$ cat src/rtl/bus_arbiter.sv
// rtl/bus_arbiter.sv - four-master round-robin bus arbiter with active-low request/grant
module bus_arbiter (
  input  logic clk,
  input  logic reset,
  input  logic m0_req_,
  input  logic m1_req_,
  input  logic m2_req_,
  input  logic m3_req_,
  output logic m0_grnt_,
  output logic m1_grnt_,
  output logic m2_grnt_,
  output logic m3_grnt_
);

  // Current bus owner; master 0 owns the bus out of reset even when idle.
  logic [1:0] r_owner;

  // Requests flipped to active-high so the search logic reads naturally.
  logic [3:0] w_req;
  // The three challengers in round-robin order; 2-bit adds wrap 3 -> 0.
  logic [1:0] w_cand1;
  logic [1:0] w_cand2;
  logic [1:0] w_cand3;
  logic [1:0] w_next_owner;

  assign w_req   = ~{m3_req_, m2_req_, m1_req_, m0_req_};
  assign w_cand1 = r_owner + 2'd1;
  assign w_cand2 = r_owner + 2'd2;
  assign w_cand3 = r_owner + 2'd3;

  // Owner keeps the bus while requesting; otherwise the first requester after it wins.
  // With nobody requesting the grant parks on the current owner.
  always_comb begin
    w_next_owner = r_owner;
    if (w_req[r_owner]) begin
      w_next_owner = r_owner;
    end else if (w_req[w_cand1]) begin
      w_next_owner = w_cand1;
    end else if (w_req[w_cand2]) begin
      w_next_owner = w_cand2;
    end else if (w_req[w_cand3]) begin
      w_next_owner = w_cand3;
    end
  end

  // Owner register; reset is asynchronous so grants snap back to master 0 immediately.
  always_ff @(posedge clk or negedge reset) begin
    if (!reset) begin
      r_owner <= 2'd0;
    end else begin
      r_owner <= w_next_owner;
    end
  end

  // Grant decode straight from the owner register gives exactly one low grant.
  assign m0_grnt_ = (r_owner != 2'd0);
  assign m1_grnt_ = (r_owner != 2'd1);
  assign m2_grnt_ = (r_owner != 2'd2);
  assign m3_grnt_ = (r_owner != 2'd3);

endmodule

$ cat config.mk
export PLATFORM = asap7
export DESIGN_NAME = bus_arbiter
export DESIGN_NICKNAME = d
export VERILOG_FILES = /design/src/rtl/bus_arbiter.sv
export SDC_FILE = /design/constraint.sdc
export NUM_CORES = 1
export LEC_CHECK = 0
export ABC_AREA = 1
export BUFFER_PORTS_ARGS = -buffer_cell BUFx3_ASAP7_75t_R
export CAP_MARGIN = 20
export CORE_AREA = 1.2 1.2 5.3 5.5
export CORNER = TC
export CTS_CLUSTER_SIZE = 30
export DETAILED_ROUTE_END_ITERATION = 8
export DIE_AREA = 0 0 6.5 6.7
export PLACE_DENSITY = 0.75
export SYNTH_ARGS = -nofsm -noshare
export SYNTH_HDL_FRONTEND = slang
export SYNTH_SLANG_ARGS = --single-unit
$ cat constraint.sdc
# times in ps, capacitances in fF
create_clock -name clk -period 310 [get_ports clk]
set_input_delay 15.5 -clock clk [delete_from_list [all_inputs] [get_ports clk]]
set_output_delay 15.5 -clock clk [all_outputs]
set_load 5 [all_outputs]
==> impl_metrics.py, run 1 <==
metrics = {
    "status": {
        "status": "completed",
    },
    "detailed_routing": {
        "drt_pass1_iterations": 2,
        "ant_nets": 0,
        "drt-vias-per-instance": 4.79,
        "wl_per_cell_um": 0.991,
        "wl_um": 108,
        "drc": 0,
        "drt_iter0_drc": 2,
        "vias": 522,
    },
    "floorplan": {
        "core_region_area_sq_um": 16.4,
        "die_width_um": 6.50,
        "start_util_pct": 43.7,
        "die-area_sq_um": 43.6,
        "die_h_um": 6.70,
        "rows": 15,
        "io_pins": 10,
    },
    "logic_synthesis": {
        "ys_types": 18,
        "synth-async-reset-ratio_pct": 100,
        "synth.avg_cell_area_sq_um": 0.110,
        "synth-compound-area-share_pct": 27.6,
        "synthCells": 65,
        "syn_area_sq_um": 7.17,
        "synth-xor-area-share_pct": 2.44,
        "ys_warn_count": 1,
        "synth_seq_cells": 2,
        "yosys.area_share.adder_pct": 0,
        "synthTopCellsByCount": "18 x NAND2x1, 11 x OAI21x1, 8 x NOR2x1",
        "yosys.area.top_type_share_pct": 22.0,
        "synthTopCellsByArea": "NAND2x1 22%, OAI21x1 18%, DFFASRHQNx1 11%",
        "ys_seq_area_share_pct": 10.6,
        "synth.most_common_cell": "NAND2x1",
        "synth_area_leader_cell": "NAND2x1",
        "synth_comb_area_leader": "simple AND/OR/NAND/NOR gates",
        "synthSimpleGateAreaFrac_pct": 45.7,
        "synthFlopType": "DFFASRHQNx1",
    },
    "hold_path": {
        "hp-class": "input port to async pin",
    },
    "timing": {
        "fin_setup_tns_ps": 0,
        "hold_violations": 0,
        "fin_crit_ps": 245,
        "finalSetupViolCount": 0,
        "final.period_utilization_pct": 78.9,
        "slew_viol_final": 0,
        "max_freq_mhz": 4090,
        "rsz0062_at_grt": "false",
        "slew-limit-headroom_pct": 83.6,
        "worst_pin_slew_ps": 52.4,
        "clock_skew_ps": 1.30,
    },
    "place": {
        "gp_congestion": 0.449,
        "dp_hpwl_um": 96.8,
        "io_buffers": 9,
        "placed_area_sq_um": 8.56,
    },
    "cells_and_area": {
        "drive_gt1_share_pct": 31.6,
        "diodes": 0,
        "reg.largest.list": "r_owner: 2 flops",
        "largest_register": "r_owner",
        "area_delta_synth_final_pct": 24.4,
        "largest_reg_flops": 2,
        "finalInstanceArea_sq_um": 8.92,
        "nets": 87,
    },
    "power": {
        "power-per-cell-area_mw_per_mm2": 25800,
        "p_leak_nw": 6.01,
        "vdd_ir_drop_max_v": 0.00593,
    },
    "clock_network": {
        "cts-root-buf": "BUFx2",
        "cts.sinks": 2,
        "htreeDepth": 1,
        "clkTransAtPathRegs_ps": 8,
        "cts_tree": "done",
        "clock_latency_ps": 33,
        "postCtsSetupRepairBufs": 0,
        "cts_buffers": 3,
        "cts_buffer_depth": 2,
    },
    "worst_setup_path": {
        "rrSetupSlack_ps": 65,
        "cp-end-kind": "flip-flop",
        "critical_path_arrival_ps": 259,
        "critical_path_class": "flip-flop to flip-flop",
        "required_ps": 325,
        "start_kind": "flip-flop",
        "path_max_fanout": 15,
    },
    "grt": {
        "grt-ovfl-total": 0,
        "grt_usage_pct": 3.52,
        "grt_pass1_vias": 526,
        "grt_max_degree": 16,
        "grt_pass1_wl_um": 197,
    },
    "run": {
        "maxCapViolCount": 0,
    },
}
-- critical path, cell delays in order, from the launching register on --
cell and delay [ps]:
DFFASRHQNx1 57, BUFx6f 30, INVx3 24, NAND2x1 18
AOI21x1 19, NOR2x2 17, OAI21x1 23, OAI21x1 18
NAND2x2 14
-- metrics by stage --
stage / util, % / power, mW / hold WS, ps / setup WS [ps] / cells
floorplan: - / 0.205 / -5.66 / 86.7 / 66
global placement: 52.2 / 0.216 / 6.45 / 64.4 / 104
detailed placement: 52.2 / 0.218 / 6.43 / 64.4 / 104
CTS: 54.4 / 0.232 / 2.42 / 65.0 / 109
global route: 54.4 / 0.242 / 2.21 / 53.1 / 109
finish: 54.4 / 0.230 / 2.67 / 65.3 / 109
-- final timing paths --
check                      startpoint          to  depth (start not counted)
max                        r_owner[0]  r_owner[0]                          8
min                             reset  r_owner[0]                          3
max reg2reg                r_owner[0]  r_owner[0]                          8
min reg2reg                r_owner[0]  r_owner[0]                          3
max in group asynchronous       reset  r_owner[1]                          3
min in group clk              m0_req_  r_owner[1]                          5
-- cells in the final DEF (no fill, tap or decap), types with 4 or more instances in the layout --
| cell type | count |
|---|---|
| BUFx2 | 5 |
| BUFx3 | 10 |
| NOR2x1 | 8 |
| AOI21x1 | 6 |
| INVx1 | 4 |
| OAI21x1 | 11 |
| NAND2x1 | 18 |
-- repair_timing --
item	CTS	global route
resized for setup	0	0
endpoints found under the hold margin	2	0
hold buffers	2	0
-- final cells by class --
class	instances	area (sq um)
timing repair buffer	13	1.17
fill	107	7.48
multi-input combinational	52	5.44
tap	30	0.875
clock buffer	3	0.219
inverter	7	0.379
sequential	2	0.758
tie	2	0.0875
-- logic make-up (layout without fill, tap and decap cells) --
family | count (synthesis) | count (layout)
AO/OA/AOI/OAI | 17 | 17
buffers and inverters | 10 | 23
other | 1 | 2
XOR/XNOR | 1 | 1
flip-flops | 2 | 2
AND/OR/NAND/NOR | 34 | 34
-- metal layers --
metal	wire length [um]	track usage [%]	part of all wire, %	vias to the layer above
M5	7	1.85	6.5	0
M4	3	0.776	2.8	8
M2	40	6.67	37	274
M1	-	-	-	228
M3	58	7.77	54	12
M6	0	0	0	0
M7	0	0	0	-
-- power breakdown --
group          total (mW)  internal, mW  switching (mW)
Clock              0.0138       0.00964         0.00412
Combinational       0.198        0.0705           0.127
Sequential         0.0184        0.0142         0.00411
Total               0.230        0.0944           0.136
Power figures use the tool's default switching activity.
==> run 2: changes to the inputs <==
==> constraint.sdc (replaced) <==
# times in ps, capacitances in fF
create_clock -name clk -period 244 [get_ports clk]
set_input_delay 12.2 -clock clk [delete_from_list [all_inputs] [get_ports clk]]
set_output_delay 12.2 -clock clk [all_outputs]
set_load 5 [all_outputs]
==> impl_metrics.py, run 2 (synthesis results as in run 1) <==
metrics = {
    "status": {
        "status": "completed",
    },
    "cells_and_area": {
        "largest_register": "r_owner",
        "diodes": 0,
        "multi_input_area_sq_um": 5.44,
        "largest_reg_flops": 2,
        "regArea_sq_um": 0.758,
        "finalInstanceArea_sq_um": 9.78,
        "area_delta_synth_final_pct": 36.4,
        "reg.largest.list": "r_owner: 2 flops",
        "final-instance-count-excl-fill": 117,
        "nFillCells": 95,
        "drive_gt1_share_pct": 37.9,
        "mostFrequentLayoutCell": "NAND2x1",
        "utilization_pct": 59.6,
        "layout_common_cells": "18 x NAND2x1, 14 x BUFx3, 11 x OAI21x1, 8 x NOR2x1",
        "nets": 95,
    },
    "timing": {
        "slew-limit-headroom_pct": 82.6,
        "fin_ws_ps": 8.24,
        "fin_crit_ps": 236,
        "whs_ps": 17.9,
        "max_freq_mhz": 4240,
        "fin_setup_tns_ps": 0,
        "clock_skew_ps": 1.06,
        "slew_viol_final": 0,
        "rsz0062_at_grt": "false",
        "final.period_utilization_pct": 96.6,
        "finalSetupViolCount": 0,
        "hold_violations": 0,
        "worst_pin_slew_ps": 55.5,
    },
    "clock_network": {
        "clock_latency_ps": 33,
        "cts.sinks": 2,
        "htreeDepth": 1,
        "cts_resized": 0,
        "cts-root-buf": "BUFx2",
        "cts_buffer_depth": 2,
        "cts_tree": "done",
        "clkTransAtPathRegs_ps": 7,
        "cts_buffers": 3,
    },
    "power": {
        "p_comb_share_pct": 87.6,
        "p_int_mw": 0.149,
        "p_leak_nw": 7.16,
        "finalPower_mw": 0.333,
        "pwr-share-seq_pct": 7.1,
        "p_clk_share_pct": 5.2,
        "sw_frac_of_total_pct": 55.1,
        "power-per-cell-area_mw_per_mm2": 34000,
        "switching_power_mw": 0.183,
        "vdd_ir_drop_max_v": 0.00743,
    },
    "worst_setup_path": {
        "critical_path_class": "flip-flop to flip-flop",
        "path_delay_family": "compound AO/OA/AOI/OAI gates",
        "cp-end-kind": "flip-flop",
        "crit_slowest_cell": "DFFASRHQNx1",
        "required_ps": 258,
        "critical_path_arrival_ps": 250,
        "path_max_fanout": 9,
        "r2r-start": "r_owner[0]",
        "cpPeakStageDelay_ps": 55,
        "start_kind": "flip-flop",
        "timing.critical_path.buf_inv": 2,
        "crit_path_start": "r_owner[0]",
        "crit_chain": "BUFx6f, BUFx6f, NAND2x1, AOI21x1, NOR2x2, OAI21x1, OAI21x1, NAND2x2",
    },
    "grt": {
        "grt_usage_pct": 4.03,
        "grt_pass1_wl_um": 226,
        "grt_pass1_vias": 544,
        "grt_max_degree": 15,
        "grt-ovfl-total": 0,
    },
    "floorplan": {
        "io_pins": 10,
        "die-area_sq_um": 43.6,
        "die_h_um": 6.70,
        "rows": 15,
        "die_width_um": 6.50,
        "start_util_pct": 43.7,
        "core_region_area_sq_um": 16.4,
    },
    "place": {
        "dp.cells": 108,
        "dp_hpwl_um": 108,
        "io_buffers": 9,
        "placed_area_sq_um": 8.97,
        "gp_congestion": 0.453,
        "pre_cts_ws_ps": 7.44,
    },
    "detailed_routing": {
        "vias": 593,
        "drc": 0,
        "wl_per_cell_um": 1.16,
        "drt-vias-per-instance": 5.07,
        "drt_pass1_iterations": 2,
        "drt_iter0_drc": 1,
        "wl_um": 136,
        "ant_nets": 0,
    },
    "run": {
        "maxCapViolCount": 0,
    },
    "hold_path": {
        "hp-class": "input port to async pin",
    },
}
==> run 2: changes by cell type in the layout (fill, tap and decap cells not counted) <==
cell    delta
BUFx2      +1
BUFx6f     +3
BUFx3      +4
==> run 2: power by group through the flow <==
stage / clock network, mW / logic [mW] / registers (mW)
floorplan: 0 / 0.240 / 0.0206
global placement: 0 / 0.270 / 0.0237
detailed placement: 0 / 0.272 / 0.0238
CTS: 0.0175 / 0.274 / 0.0237
global route: 0.0184 / 0.304 / 0.0241
finish: 0.0174 / 0.292 / 0.0237
==> run 2: worst paths after layout <==
| check | cells past startpoint | slack (ps) | to |
|---|---|---|---|
| max in group asynchronous | 4 | 211 | r_owner[0] |
| worst max-delay path | 8 | 8 | r_owner[0] |
| worst min register to register | 4 | 112 | r_owner[0] |
| worst max register to register | 8 | 8 | r_owner[0] |
| worst min-delay path | 4 | 18 | r_owner[1] |
| min in group clk | 6 | 41 | r_owner[1] |
==> run 2: final cells by class <==
cell class                 count  area share, %
clock buffer                   3           2.24
inverter                       7           3.87
multi-input combinational     52           55.6
sequential                     2           7.75
tap                           30           8.94
tie                            2          0.894
timing repair buffer          21           20.7
==> run 2: worst register-to-register path, stage by stage (launching register included) <==
cell and delay (ps):
DFFASRHQNx1 55, BUFx6f 26, BUFx6f 24, NAND2x1 16
AOI21x1 21, NOR2x2 16, OAI21x1 24, OAI21x1 19
NAND2x2 15
==> run 2: per-layer routing <==
metal  track usage [%]  wire [um]
M7                   0          0
M6                   0          0
M5                1.23          5
M4                1.55          7
M3                8.69         74
M2                8.03         48
==> run 2: timing repair <==
action / CTS / global route
setup endpoints to repair: 0 / 1
setup buffers: 0 / 3
endpoints found under the hold margin: 2 / 0
hold buffers: 3 / 0
==> run 3: changes to the inputs <==
--- a/config.mk
+++ b/config.mk
@@ -7,13 +7,13 @@
 export LEC_CHECK = 0
 export ABC_AREA = 1
 export BUFFER_PORTS_ARGS = -buffer_cell BUFx3_ASAP7_75t_R
-export CAP_MARGIN = 20
 export CORE_AREA = 1.2 1.2 5.3 5.5
 export CORNER = TC
 export CTS_CLUSTER_SIZE = 30
 export DETAILED_ROUTE_END_ITERATION = 8
 export DIE_AREA = 0 0 6.5 6.7
 export PLACE_DENSITY = 0.75
+export SETUP_SLACK_MARGIN = 50.0
 export SYNTH_ARGS = -nofsm -noshare
 export SYNTH_HDL_FRONTEND = slang
 export SYNTH_SLANG_ARGS = --single-unit
==> impl_metrics.py, run 3 (synthesis results as in run 1) <==
metrics = {
    "cells_and_area": {
        "drive_gt1_share_pct": 49.4,
        "area_delta_synth_final_pct": 50.4,
        "diodes": 0,
        "largest_reg_flops": 2,
        "final-instance-count-excl-fill": 119,
        "reg.largest.list": "r_owner: 2 flops",
        "largest_register": "r_owner",
        "layout_common_cells": "13 x BUFx3, 11 x OAI21x1, 10 x NAND2x1, 9 x NAND2x2, 7 x NOR2x1",
        "utilization_pct": 65.8,
        "finalInstanceArea_sq_um": 10.8,
        "mostFrequentLayoutCell": "BUFx3",
        "nets": 97,
    },
    "clock_network": {
        "cts_buffers": 3,
        "cts-root-buf": "BUFx2",
        "cts_buffer_depth": 2,
        "clkTransAtPathRegs_ps": 8,
        "clock_latency_ps": 33,
        "cts.sinks": 2,
        "htreeDepth": 1,
        "cts_tree": "done",
    },
    "floorplan": {
        "core_region_area_sq_um": 16.4,
        "die_h_um": 6.70,
        "rows": 15,
        "io_pins": 10,
        "start_util_pct": 43.7,
        "die-area_sq_um": 43.6,
        "die_width_um": 6.50,
    },
    "hold_path": {
        "hp-class": "input port to async pin",
    },
    "detailed_routing": {
        "drt_pass1_iterations": 2,
        "m2Wirelength_um": 46,
        "wl_m3_um": 70,
        "wl_um": 132,
        "drt_iter0_drc": 5,
        "vias": 587,
        "wl_per_cell_um": 1.11,
        "drt-vias-per-instance": 4.93,
        "drc": 0,
        "ant_nets": 0,
        "wl_m4_um": 7,
    },
    "timing": {
        "hold_violations": 0,
        "finalSetupViolCount": 0,
        "rsz0062_at_grt": "true",
        "clock_skew_ps": 1.00,
        "final.period_utilization_pct": 93.6,
        "slew-limit-headroom_pct": 83.7,
        "max_freq_mhz": 4380,
        "fin_crit_ps": 228,
        "fin_setup_tns_ps": 0,
        "slew_viol_final": 0,
        "worst_pin_slew_ps": 52.3,
    },
    "worst_setup_path": {
        "ff2ff_path_depth": 9,
        "r2r-start": "r_owner[0]",
        "critical_path_class": "flip-flop to flip-flop",
        "start_kind": "flip-flop",
        "path_max_fanout": 7,
        "required_ps": 259,
        "r2r-end": "r_owner[0]",
        "critical_path_arrival_ps": 243,
        "rrSetupSlack_ps": 16,
        "cp-end-kind": "flip-flop",
    },
    "grt": {
        "grt_max_degree": 9,
        "grt-ovfl-total": 0,
        "grt_pass1_vias": 645,
        "grt_usage_pct": 4.63,
        "grt_pass1_wl_um": 261,
    },
    "place": {
        "io_buffers": 9,
        "placed_area_sq_um": 8.98,
        "dp_hpwl_um": 99.1,
        "gp_congestion": 0.485,
        "dp.cells": 106,
    },
    "power": {
        "p_leak_nw": 8.39,
        "power-per-cell-area_mw_per_mm2": 34500,
        "vdd_ir_drop_max_v": 0.00818,
    },
    "status": {
        "status": "completed",
    },
    "run": {
        "maxCapViolCount": 0,
    },
}
==> run 3: layer usage <==
metal	part of all wire [%]	GRT usage, %	vias to the layer above
M3	53	10.2	23
M6	0	0	0
M1	-	-	247
M7	0	0	-
M4	5.3	1.36	10
M2	35	9.15	307
M5	5.3	1.65	0
==> run 3: area by class of cell <==
class / count / area (sq um)
clock buffers: 3 / 0.219
fillers: 91 / 5.61
inverters: 7 / 0.423
multi-input cells: 52 / 5.96
flip-flops and latches: 2 / 0.758
well taps: 30 / 0.875
tie cells: 2 / 0.0875
repair buffers: 23 / 2.46
==> run 3: power by group <==
| group | leakage (nW) | internal (mW) | switching (mW) |
|---|---|---|---|
| sequential | 0.348 | 0.0181 | 0.00524 |
| combinational | 7.84 | 0.141 | 0.190 |
| clock | 0.205 | 0.0123 | 0.00551 |
| total | 8.39 | 0.171 | 0.200 |
==> run 3: repair_timing <==
action / CTS / global route
endpoints found under the setup margin: 5 / 6
gates resized for setup: 15 / 3
hold buffers: 3 / 0
setup buffers: 6 / 1
pin swaps: 12 / 9
hold endpoints to repair: 2 / 0
==> run 3: how the worst max path moves through the flow <==
stage	startpoint	endpoint	slack [ps]	cells past startpoint
floorplan	r_owner[0]	r_owner[1]	24	8
global placement	r_owner[0]	r_owner[0]	6	9
detailed placement	r_owner[0]	r_owner[0]	5	9
CTS	r_owner[0]	r_owner[0]	16	8
global route	r_owner[0]	r_owner[0]	8	8
finish	r_owner[0]	r_owner[0]	16	9
==> run 3: worst max-delay path: stages, from the launching register on <==
cell	delay (ps)
DFFASRHQNx1	58
BUFx6f	29
BUFx12f	23
NAND2x2	10
OAI21x1	13
NAND2x1	16
INVx1	12
AOI21x1	15
NAND3x1	16
NAND2x2	14
==> run 3: metrics by stage <==
| step | worst slack, ps | power (mW) | hold slack, ps |
|---|---|---|---|
| after floorplan | 24.0 | 0.266 | -8.96 |
| after global placement | 6.16 | 0.291 | 3.07 |
| after detailed placement | 4.52 | 0.293 | 3.16 |
| after CTS | 16.2 | 0.361 | 14.3 |
| after global routing | 7.76 | 0.391 | 14.8 |
| final | 15.6 | 0.372 | 14.5 |
